[config.mk]
export PLATFORM = asap7
export DESIGN_NAME = remap_pixel_packer
export DESIGN_NICKNAME = d
export VERILOG_FILES = /design/src/rtl/remap_pixel_packer.sv
export SDC_FILE = /design/constraint.sdc
export NUM_CORES = 1
export LEC_CHECK = 0
export BUFFER_PORTS_ARGS = -buffer_cell BUFx2_ASAP7_75t_R
export CAP_MARGIN = 20
export CORE_MARGIN = 2
export CORE_UTILIZATION = 50
export CORNER = BC
export DETAILED_ROUTE_END_ITERATION = 6
export GPL_ROUTABILITY_DRIVEN = 0
export PLACE_DENSITY_LB_ADDON = 0.1
export SLEW_MARGIN = 20
export SYNTH_ARGS = -nofsm -noshare
export SYNTH_HDL_FRONTEND = slang
export SYNTH_SLANG_ARGS = --single-unit
[constraint.sdc]
# times in ps, capacitances in fF
create_clock -name clk -period 260 [get_ports clk]
set_input_delay 52 -clock clk [delete_from_list [all_inputs] [get_ports clk]]
set_output_delay 52 -clock clk [all_outputs]
set_load 5 [all_outputs]
[src/rtl/remap_pixel_packer.sv]
// Packs the 8-bit interpolated pixel stream into PIXELS_PER_WORD-wide words, queued in a show-ahead FIFO.
// Optional macro REMAP_PACKER_FLUSH_EN: eof_in on a non-final lane flushes a PAD_VALUE-padded word.
`timescale 1ns/1ps
module remap_pixel_packer #(
  parameter int unsigned PIXELS_PER_WORD = 8,
  parameter int unsigned FIFO_DEPTH      = 4,
  parameter int unsigned STALL_MARGIN    = 2,
  parameter logic [7:0]  PAD_VALUE       = 8'h00
) (
  input  logic                                clk,
  input  logic                                reset_n,
  input  logic [7:0]                          pixel_in,
  input  logic                                pixel_in_valid,
  input  logic                                sof_in,
  input  logic                                eof_in,
  output logic [8*PIXELS_PER_WORD-1:0]        word_out,
  output logic                                word_out_last,
  output logic                                word_out_valid,
  input  logic                                word_out_ready,
  output logic [$clog2(FIFO_DEPTH):0]         fifo_level,
  output logic                                almost_full,
  output logic                                overflow
);

  localparam int unsigned WordW = 8 * PIXELS_PER_WORD;
  localparam int unsigned IdxW  = $clog2(PIXELS_PER_WORD);
  localparam int unsigned PtrW  = $clog2(FIFO_DEPTH);
  localparam int unsigned LvlW  = PtrW + 1;

  localparam logic [IdxW-1:0] LastLane = IdxW'(PIXELS_PER_WORD - 1);
  localparam logic [LvlW-1:0] DepthLvl = LvlW'(FIFO_DEPTH);
  localparam logic [LvlW-1:0] AfLvl    =
      (STALL_MARGIN >= FIFO_DEPTH) ? '0 : LvlW'(FIFO_DEPTH - STALL_MARGIN);

`ifdef REMAP_PACKER_FLUSH_EN
  localparam bit FlushEn = 1'b1;
`else
  localparam bit FlushEn = 1'b0;
`endif

  logic [IdxW-1:0]  pix_idx_q, pix_idx_d;
  logic [WordW-1:0] pack_q, pack_d;
  logic [PtrW-1:0]  wr_ptr_q, wr_ptr_d;
  logic [PtrW-1:0]  rd_ptr_q, rd_ptr_d;
  logic [LvlW-1:0]  level_q, level_d;
  logic             overflow_q, overflow_d;

  logic [WordW-1:0] mem_q [FIFO_DEPTH];
  logic             last_mem_q [FIFO_DEPTH];

  logic [IdxW-1:0]  base_idx;
  logic [WordW-1:0] base_pack, assembled, padded, push_word;
  logic             push_req, push_last, pop, accept, drop;

  // Packing: sof restarts the word before the current pixel is placed.
  always_comb begin
    pix_idx_d = pix_idx_q;
    pack_d    = pack_q;
    push_req  = 1'b0;
    push_word = '0;
    push_last = 1'b0;
    base_idx  = sof_in ? '0 : pix_idx_q;
    base_pack = sof_in ? '0 : pack_q;
    assembled = base_pack;
    padded    = base_pack;
    for (int k = 0; k < int'(PIXELS_PER_WORD); k++) begin
      if (IdxW'(k) == base_idx) begin
        assembled[8*k +: 8] = pixel_in;
        padded[8*k +: 8]    = pixel_in;
      end else if (IdxW'(k) > base_idx) begin
        padded[8*k +: 8] = PAD_VALUE;
      end
    end
    if (pixel_in_valid) begin
      if (base_idx == LastLane) begin
        push_req  = 1'b1;
        push_word = assembled;
        push_last = eof_in;
        pix_idx_d = '0;
        pack_d    = '0;
      end else if (eof_in) begin
        pix_idx_d = '0;
        pack_d    = '0;
        if (FlushEn) begin
          push_req  = 1'b1;
          push_word = padded;
          push_last = 1'b1;
        end
      end else begin
        pix_idx_d = base_idx + IdxW'(1);
        pack_d    = assembled;
      end
    end
  end

  // A push into a full FIFO still succeeds when the head leaves on the same edge.
  always_comb begin
    pop    = word_out_valid && word_out_ready;
    accept = push_req && ((level_q < DepthLvl) || pop);
    drop   = push_req && !accept;

    wr_ptr_d = accept ? wr_ptr_q + PtrW'(1) : wr_ptr_q;
    rd_ptr_d = pop ? rd_ptr_q + PtrW'(1) : rd_ptr_q;
    level_d  = level_q;
    if (accept && !pop) begin
      level_d = level_q + LvlW'(1);
    end else if (pop && !accept) begin
      level_d = level_q - LvlW'(1);
    end

    overflow_d = overflow_q;
    if (pixel_in_valid && sof_in) begin
      overflow_d = 1'b0;
    end
    if (drop) begin
      overflow_d = 1'b1;
    end
  end

  always_ff @(posedge clk or negedge reset_n) begin
    if (!reset_n) begin
      pix_idx_q  <= '0;
      pack_q     <= '0;
      wr_ptr_q   <= '0;
      rd_ptr_q   <= '0;
      level_q    <= '0;
      overflow_q <= 1'b0;
    end else begin
      pix_idx_q  <= pix_idx_d;
      pack_q     <= pack_d;
      wr_ptr_q   <= wr_ptr_d;
      rd_ptr_q   <= rd_ptr_d;
      level_q    <= level_d;
      overflow_q <= overflow_d;
    end
  end

  always_ff @(posedge clk) begin
    if (accept) begin
      mem_q[wr_ptr_q]      <= push_word;
      last_mem_q[wr_ptr_q] <= push_last;
    end
  end

  // Storage is not reset, so the head is masked while the FIFO is empty.
  always_comb begin
    word_out_valid = (level_q != '0);
    word_out       = word_out_valid ? mem_q[rd_ptr_q] : '0;
    word_out_last  = word_out_valid ? last_mem_q[rd_ptr_q] : 1'b0;
    fifo_level     = level_q;
    almost_full    = (level_q >= AfLvl);
    overflow       = overflow_q;
  end

endmodule
==> results of run 1 <==
==> per-stage QoR <==
step / area [sq um] / worst slack, ps / TNS [ps] / hold slack (ps)
after floorplan: 234.3 / 1.768 / 0 / 35.10
after global placement: 241.8 / 6.305 / 0 / 44.38
after detailed placement: 241.8 / 5.043 / 0 / 44.42
after CTS: 260.9 / -38.68 / -2329 / 0.5900
after global routing: 263.3 / -47.81 / -2804 / 0.8084
final: 263.3 / -38.43 / -2152 / 3.147
==> sequential cells by signal, summed over array words and instances, names as in the netlist <==
signal	cells
wr_ptr_q	2
rd_ptr_q	2
overflow	1
pack_q	56
last_mem_q	4
fifo_level	3
mem_q	256
pix_idx_q	3
==> metal layers <==
metal,vias up,wire length (um),track usage
M1,6047,-,-
M2,8879,2176,0.2416
M3,851,2435,0.1814
M4,74,511,0.01845
M5,0,72,0.01154
M6,0,0,0
M7,-,0,0
==> final cells by class <==
cell class | instances | area, sq um
tie | 67 | 2.931
fill | 2388 | 194.0
tap | 158 | 4.607
timing repair buffer | 211 | 29.51
inverter | 210 | 9.229
multi-input combinational | 1065 | 108.3
clock inverter | 4 | 0.3208
clock buffer | 28 | 7.130
sequential | 327 | 101.2
==> repair_timing <==
| action | 4_1_cts | 5_1_grt |
|---|---|---|
| setup endpoints to repair | 66 | 67 |
| hold endpoints to repair | 8 | 0 |
| hold buffers | 1 | 0 |
| setup buffers | 7 | 7 |
| gates resized for setup | 261 | 34 |
| pin swaps | 44 | 76 |
| cloned | 24 | 2 |
==> power breakdown <==
part,total [mW],leakage [nW],switching [mW],internal (mW)
combinational,3.83,127,1.78,2.05
sequential,1.88,40.9,0.0601,1.82
clock,1.44,7.22,0.672,0.769
total,7.15,175,2.51,4.64
==> Yosys cell counts, drive strengths merged <==
library cell,number,share of area
TIEHI,1,0.00019
OR2,3,0.0011
OA21,256,0.11
NAND3,1,0.00069
OR5,4,0.0020
AND4,19,0.0084
BUF,143,0.061
AO31,1,0.0010
OA211,159,0.080
NAND2,324,0.12
AO21,95,0.036
AND5,2,0.0010
DFFASRHQN,67,0.11
NOR2,85,0.032
OR3,13,0.0049
INV,210,0.040
AND2,7,0.0026
AOI211,16,0.012
OAI21,3,0.0015
FA,1,0.00088
AND3,3,0.0011
AOI21,2,0.0010
AO22,56,0.032
DFFHQN,260,0.33
OR4,11,0.0049
XNOR2,4,0.0028
==> layout by cell type (no fill, tap or decap), drive strengths merged, types with 3 or more instances in the layout <==
master     count
AND2           7
AND3           3
AND4          19
AO21          95
AO22          56
AOI211        16
BUF          239
DFFASRHQN     67
DFFHQN       260
INV          214
NAND2        324
NOR2          85
OA21         256
OA211        159
OAI21          3
OR2            3
OR3           13
OR4           11
OR5            4
TIEHI         67
XNOR2          4
==> worst min path at each step <==
stage	slack, ps	to	startpoint
2_1_floorplan	35	fifo_level[0]	reset_n
3_3_place_gp	44	mem_q[3][62]	mem_q[3][62]
3_5_place_dp	44	mem_q[1][56]	mem_q[1][56]
4_1_cts	0.6	last_mem_q[0]	eof_in
5_1_grt	0.8	last_mem_q[0]	eof_in
6_report	3	last_mem_q[0]	eof_in
==> cell families after synthesis <==
kind of cell | count (synthesis) | share of synthesized area
AOI/OAI and AO/OA | 588 | 0.2764
and+or+nand+nor | 472 | 0.1814
adders and majority gates | 1 | 0.0008823
DFF | 327 | 0.4375
xor gates and xnor gates | 4 | 0.002773
other | 1 | 0.0001891
buffers and inverters | 353 | 0.1008
==> worst register-to-register path: cells and delay by family, from the launching register on <==
family | cells | stage delay (ps)
DFF | 1 | 47
buffers and inverters | 3 | 55
and+or+nand+nor | 3 | 62
AOI/OAI and AO/OA | 3 | 42
adders and majority gates | 1 | 32
==> results.py, run 1 <==
metrics = {
    "outcome": {
        "outcome": "finished with violations",
        "violations": "setup timing",
    },
    "place": {
        "numPortBuffers": 84,
        "hpwl_um": 3133,
        "post-place-cells": 1997,
    },
    "flow_run": {
        "drv_cap": 0,
    },
    "drt": {
        "num_vias": 15851,
        "wl_um": 5197,
        "drtIter0Drc": 388,
        "first_pass_iters": 4,
        "detail-route-antenna-nets": 0,
        "via_per_inst": 7.657,
        "drc": 0,
        "wl_per_cell_um": 2.511,
    },
    "setup_path": {
        "rrSetupSlack_ps": 13,
        "startpoint_type": "flop",
        "crit_chain": "BUFx3 -> BUFx12f -> BUFx12f -> NAND2x1 -> OA211x2 -> OA21x2 -> BUFx6f",
        "crit_fanout": 14,
        "critPathTopFamily": "buffers and inverters",
        "crit_start": "rd_ptr_q[0]",
        "r2r_start": "fifo_level[2]",
        "end_kind": "output port",
        "path_class": "flop to output port",
        "rr_worst_depth": 10,
        "crit_top_cell": "BUFx12f",
        "path_buf_inv": 4,
        "cp_slowest_stage_delay_ps": 46,
        "cp.required_ps": 208,
        "worstPathArrival_ps": 246,
        "cp_slowest_cell": "DFFASRHQNx1",
        "crit_cells": 7,
        "cp-endpoint": "word_out[61]",
        "reg2reg_to": "fifo_level[1]",
    },
    "logic_synthesis": {
        "ys_seq_elements": 327,
        "synth_cells": 1746,
        "synthesis.yosys.warnings": 1,
        "synth_cell_types": 30,
        "synth_seq_area_share": 0.4375,
        "avgSynthCellArea_sq_um": 0.1325,
        "synth_area_sq_um": 231.4,
    },
    "layout": {
        "drive_gt1_frac": 0.3666,
        "syn_to_final_growth_pct": 13.80,
        "antenna_cells": 0,
        "finalNonFillerCells": 2070,
        "nets": 1915,
        "final_util": 0.5758,
    },
    "cts": {
        "path_clk_slew_ps": 16,
        "ctsLongestPathBuffers": 3,
        "numCtsBuffers": 18,
        "cts_max_level": 1,
        "cts.root.buffer_cell": "BUFx8",
        "cts_sinks": 327,
        "cts_tree": "done",
        "worstSkewPairLatency_ps": 69,
    },
    "timing": {
        "slew_violations": 0,
        "max_freq_mhz": 3351,
        "fin_crit_sh": 1.148,
        "period_minus_slack_ps": 298.4,
        "fin_skew_ps": 7.929,
        "slew_headroom": 0.5471,
        "tightest_slew_ps": 144.9,
        "hold_viol": 0,
        "grt_setup_unrepaired": "true",
        "worst_slack_ps": -38.43,
        "setup_viol": 66,
    },
    "floorplan": {
        "io_pins": 85,
        "core_region_area_sq_um": 457.3,
        "die_h_um": 25.51,
        "dieArea_sq_um": 650.8,
        "initial_core_util": 0.5059,
        "die_w_um": 25.51,
        "rows": 79,
    },
    "power": {
        "p_leak_nw": 175.2,
        "power.density_mw_per_mm2": 27160,
        "power_mw": 7.150,
        "ir_worst_vdd_uv": 13240,
    },
    "grt": {
        "first_global_vias": 13861,
        "grt_usage": 0.09295,
        "grt_start_max_net_pins": 68,
        "grt_pass1_wl_um": 7831,
        "overflow": 0,
    },
    "min_path": {
        "holdPathStages": 2,
        "hp-class": "input port to flop",
    },
}
Power figures use the tool's default switching activity.
==> inputs of run 2 (changes only) <==
--- a/config.mk
+++ b/config.mk
@@ -13,6 +13,7 @@
 export DETAILED_ROUTE_END_ITERATION = 6
 export GPL_ROUTABILITY_DRIVEN = 0
 export PLACE_DENSITY_LB_ADDON = 0.1
+export RECOVER_POWER = 25
 export SLEW_MARGIN = 20
 export SYNTH_ARGS = -nofsm -noshare
 export SYNTH_HDL_FRONTEND = slang
==> run 2 against run 1 <==
Critical path depth unchanged. Register-to-register slack got worse by 8 ps. Maximum frequency down 0.38%. Power is 0.10% lower. Routed wire length rose by 0.25%. The run still ends with setup timing unresolved. Worst setup slack worse by 1.1 ps. Cell area decreased by 0.13%. Highest routed layer unchanged.
==> results.py, run 2 (same netlist as run 1, synthesis figures left out) <==
metrics = {
    "cts": {
        "ctsLongestPathBuffers": 3,
        "cts.root.buffer_cell": "BUFx8",
        "numCtsBuffers": 18,
        "worstSkewPairLatency_ps": 69,
        "cts_sinks": 327,
        "cts_tree": "done",
        "path_clk_slew_ps": 16,
        "cts_max_level": 1,
    },
    "layout": {
        "layout_common_cells": "NAND2x1, DFFHQNx1, OA21x2, INVx1, OA211x2",
        "drive_gt1_frac": 0.3666,
        "antenna_cells": 0,
        "nets": 1915,
        "top_regs": "mem_q: 256 flops, pack_q: 56 flops, last_mem_q: 4 flops",
        "syn_to_final_growth_pct": 13.65,
        "largest_register_ffs": 256,
        "final_common_cell": "NAND2x1",
        "final_util": 0.5750,
        "largest-register": "mem_q",
    },
    "timing": {
        "setup_viol": 66,
        "worst_slack_ps": -39.57,
        "fin_skew_ps": 7.938,
        "max_freq_mhz": 3338,
        "slew_headroom": 0.2107,
        "period_minus_slack_ps": 299.6,
        "slew_violations": 0,
        "worst_hold_slack_ps": 3.750,
        "hold_viol": 0,
        "fin_crit_sh": 1.152,
        "grt_setup_unrepaired": "true",
        "tightest_slew_ps": 252.6,
    },
    "setup_path": {
        "crit_chain": "BUFx3 -> BUFx12f -> BUFx12f -> NAND2x1 -> OA211x2 -> OA21x2 -> BUFx6f",
        "cp_slowest_stage_delay_ps": 46,
        "crit_fanout": 14,
        "critPathTopFamily": "buffers and inverters",
        "cp.required_ps": 208,
        "path_class": "flop to output port",
        "worstPathArrival_ps": 248,
        "path_buf_inv": 4,
        "startpoint_type": "flop",
        "end_kind": "output port",
        "cp_slowest_cell": "DFFASRHQNx1",
        "crit_top_cell": "BUFx12f",
    },
    "floorplan": {
        "core_region_area_sq_um": 457.3,
        "die_h_um": 25.51,
        "initial_core_util": 0.5059,
        "rows": 79,
        "io_pins": 85,
        "die_w_um": 25.51,
        "dieArea_sq_um": 650.8,
    },
    "drt": {
        "detail-route-antenna-nets": 0,
        "drc": 0,
        "via_per_inst": 7.699,
        "wl_um": 5210,
        "wl_per_cell_um": 2.517,
        "num_vias": 15936,
        "first_pass_iters": 4,
        "drtIter0Drc": 385,
    },
    "grt": {
        "grt_pass1_wl_um": 7831,
        "first_global_vias": 13861,
        "grt_usage": 0.09295,
        "overflow": 0,
        "grt_start_max_net_pins": 68,
    },
    "power": {
        "p_leak_nw": 174.6,
        "ir_worst_vdd_uv": 13240,
        "power.density_mw_per_mm2": 27160,
    },
    "outcome": {
        "violations": "setup timing",
        "outcome": "finished with violations",
    },
    "min_path": {
        "hp-class": "input port to flop",
    },
    "flow_run": {
        "drv_cap": 0,
    },
    "place": {
        "numPortBuffers": 84,
        "hpwl_um": 3133,
    },
}
-- run 2: cell count changes in the layout (fill, tap and decap cells not counted) --
| cell | change |
|---|---|
| BUFx2 | +8 |
| BUFx3 | -4 |
| BUFx6f | -4 |
-- run 2: cell type report --
class | instances | area (sq um)
sequential | 327 | 101.2
multi-input combinational | 1065 | 108.3
timing repair buffer | 211 | 29.16
clock inverter | 4 | 0.3208
inverter | 210 | 9.229
clock buffer | 28 | 7.130
fill | 2394 | 194.3
tie | 67 | 2.931
tap | 158 | 4.607
-- run 2: per-stage QoR --
step	instances	instance area [sq um]	power [mW]	TNS [ps]	setup slack, ps
floorplan	1812	234.3	4.122	0	1.768
global placement	1997	241.8	4.734	0	6.305
detailed placement	1997	241.8	4.739	0	5.043
CTS	2061	260.9	7.082	-2329	-38.68
global route	2070	262.9	7.346	-2865	-47.81
finish	2070	262.9	7.143	-2239	-39.57
-- run 2: path summary, 6_finish.rpt --
path | start | end | slack (ps) | cells past startpoint
worst min-delay path | eof_in | last_mem_q[0] | 4 | 2
max in group asynchronous | reset_n | pack_q[44] | 155 | 3
worst min register to register | mem_q[3][33] | mem_q[3][33] | 45 | 2
worst max register to register | pix_idx_q[2] | mem_q[3][20] | 5 | 7
worst max-delay path | rd_ptr_q[0] | word_out[61] | -40 | 7
min in group asynchronous | reset_n | pack_q[5] | 45 | 3
-- run 2: metal layers --
| layer | track usage | vias to the layer above | routed length, um |
|---|---|---|---|
| M1 | - | 6047 | - |
| M2 | 0.2416 | 8933 | 2176 |
| M3 | 0.1814 | 871 | 2445 |
| M4 | 0.01845 | 85 | 515 |
| M5 | 0.01154 | 0 | 73 |
| M6 | 0 | 0 | 0 |
| M7 | 0 | - | 0 |
-- run 2: power by group --
group          leakage, nW  switching [mW]  internal (mW)
combinational          127            1.78           2.04
clock                 7.22           0.672          0.769
sequential            40.9          0.0592           1.82
total                  175            2.51           4.63
-- run 2: what timing repair did --
item                                   in CTS  in global routing
endpoints found under the hold margin       8                  0
cloned                                     24                  2
hold buffers                                1                  0
pin swaps                                  44                 76
setup buffers                               7                  7
setup endpoints to repair                  66                 67
resized for setup                         261                 34
==> inputs of run 3 (changes only) <==
--- a/config.mk
+++ b/config.mk
@@ -12,6 +12,8 @@
 export CORNER = BC
 export DETAILED_ROUTE_END_ITERATION = 6
 export GPL_ROUTABILITY_DRIVEN = 0
+export GPL_TIMING_DRIVEN = 0
+export HOLD_SLACK_MARGIN = 15.0
 export PLACE_DENSITY_LB_ADDON = 0.1
 export RECOVER_POWER = 25
 export SLEW_MARGIN = 20
==> run 3 against run 2 <==
The flow still finishes with violations (setup timing). Critical path type unchanged. Global-route usage grew 0.45 points. Largest power group unchanged. Sequential share of layout area is essentially flat. Maximum frequency shrank 0.80%. Clock power grew 6%. Count of clock-buffer cells in the layout is the same. Routed wire length grew 6.7%.
==> results.py, run 3 (same netlist as run 1, synthesis figures left out) <==
metrics = {
    "layout": {
        "layout_common_cells": "NAND2x1, DFFHQNx1, OA21x2, INVx1, OA211x2",
        "largest_register_ffs": 256,
        "finalNonFillerCells": 2137,
        "drive_gt1_frac": 0.3759,
        "top_regs": "mem_q: 256 flops, pack_q: 56 flops, last_mem_q: 4 flops",
        "final_util": 0.5748,
        "largest-register": "mem_q",
        "syn_to_final_growth_pct": 13.60,
        "final_common_cell": "NAND2x1",
        "nets": 1982,
        "antenna_cells": 0,
    },
    "timing": {
        "setup_tns_ps": -2556,
        "fin_skew_ps": 8.943,
        "slew_violations": 0,
        "grt_setup_unrepaired": "true",
        "hold_viol": 0,
        "worst_slack_ps": -42.00,
        "setup_viol": 67,
        "slew_headroom": 0.6650,
        "fin_crit_sh": 1.162,
        "tightest_slew_ps": 107.2,
        "max_freq_mhz": 3311,
        "period_minus_slack_ps": 302.0,
    },
    "drt": {
        "wl_per_cell_um": 2.601,
        "drtIter0Drc": 349,
        "num_vias": 16449,
        "drc": 0,
        "via_per_inst": 7.697,
        "first_pass_iters": 4,
        "detail-route-antenna-nets": 0,
        "wl_um": 5559,
    },
    "cts": {
        "cts.root.buffer_cell": "BUFx8",
        "ctsLongestPathBuffers": 3,
        "worstSkewPairLatency_ps": 70,
        "cts_tree": "done",
        "cts_max_level": 1,
        "path_clk_slew_ps": 14,
        "cts_sinks": 327,
        "numCtsBuffers": 18,
    },
    "place": {
        "numPortBuffers": 83,
        "place_ws_ps": -33.07,
        "post-place-cells": 2053,
        "hpwl_um": 3806,
    },
    "floorplan": {
        "dieArea_sq_um": 650.8,
        "die_h_um": 25.51,
        "io_pins": 85,
        "initial_core_util": 0.5059,
        "core_region_area_sq_um": 457.3,
        "rows": 79,
        "die_w_um": 25.51,
    },
    "setup_path": {
        "path_class": "flop to output port",
        "reg2reg_to": "fifo_level[1]",
        "rr_worst_depth": 10,
        "r2r_start": "fifo_level[2]",
        "rrSetupSlack_ps": -6,
        "end_kind": "output port",
        "cp.required_ps": 208,
        "crit_fanout": 10,
        "startpoint_type": "flop",
        "worstPathArrival_ps": 250,
    },
    "grt": {
        "grt_start_max_net_pins": 68,
        "grt_pass1_wl_um": 8144,
        "grt_usage": 0.09748,
        "first_global_vias": 14131,
        "overflow": 0,
    },
    "power": {
        "power.density_mw_per_mm2": 26070,
        "swShare": 0.3576,
        "p_clk_frac": 0.222,
        "pwr-share-seq": 0.274,
        "internal_power_mw": 4.401,
        "comb_power_share": 0.504,
        "p_leak_nw": 174.0,
        "ir_worst_vdd_uv": 12880,
        "switchingPower_mw": 2.449,
    },
    "outcome": {
        "outcome": "finished with violations",
        "violations": "setup timing",
    },
    "min_path": {
        "hp-class": "input port to flop",
        "worstHoldStart": "word_out_ready",
        "worstHoldEndpoint": "fifo_level[2]",
        "holdPathStages": 3,
    },
    "flow_run": {
        "drv_cap": 0,
    },
}
[run 3: how the worst max path moves through the flow]
stage / start / end / cells past startpoint / slack (ps)
detailed placement: sof_in / fifo_level[1] / 9 / -33
floorplan: pix_idx_q[0] / fifo_level[1] / 9 / 2
finish: rd_ptr_q[0] / word_out[45] / 7 / -42
global route: rd_ptr_q[0] / word_out[45] / 6 / -51
global placement: sof_in / fifo_level[1] / 9 / -29
CTS: rd_ptr_q[0] / word_out[55] / 7 / -42
[run 3: repair_timing]
item	CTS	global route
gates resized for setup	89	117
hold endpoints to repair	26	35
pin swaps	2	3
hold buffers	10	5
endpoints found under the setup margin	67	67
setup buffers	4	23
cloned	1	7
[run 3: area by class of cell]
cell class	count	area [sq um]
fill	2406	194.5
multi-input combinational	1065	107.0
sequential	327	101.2
buffer	143	16.94
timing repair buffer	135	13.01
inverter	210	9.215
clock buffer	28	7.625
tap	158	4.607
tie	67	2.931
clock inverter	4	0.3208
[run 3: metal layers]
layer / wire length (um) / share of wire / GRT usage
M4: 589 / 0.11 / 0.01893
M7: 0 / 0 / 0
M2: 2294 / 0.41 / 0.2551
M5: 103 / 0.019 / 0.01508
M6: 0 / 0 / 0
M3: 2572 / 0.46 / 0.1870
[run 3: critical path, cell delays in order, from the launching register on]
cell and delay, ps:
DFFASRHQNx1 46, BUFx6f 18, BUFx12f 19, BUFx12f 17, NAND2x1 7, OA211x2 25, OA21x2 17, BUFx3 16
[run 3: power by group through the flow]
stage	Combinational, mW	Sequential (mW)	Clock [mW]
2_1_floorplan	2.19	1.93	0
3_3_place_gp	2.86	1.93	0
3_5_place_dp	2.86	1.93	0
4_1_cts	3.08	1.88	1.53
5_1_grt	3.58	1.88	1.58
6_report	3.45	1.88	1.52
[run 3: stage by stage]
| step | hold slack, ps | power (mW) | cell area, sq um |
|---|---|---|---|
| 6_report | 23.52 | 6.851 | 262.8 |
| 5_1_grt | 20.59 | 7.040 | 262.8 |
| 4_1_cts | 15.28 | 6.487 | 256.6 |
| 3_5_place_dp | 44.45 | 4.795 | 245.0 |
| 3_3_place_gp | 44.28 | 4.792 | 245.0 |
| 2_1_floorplan | 35.10 | 4.122 | 234.3 |
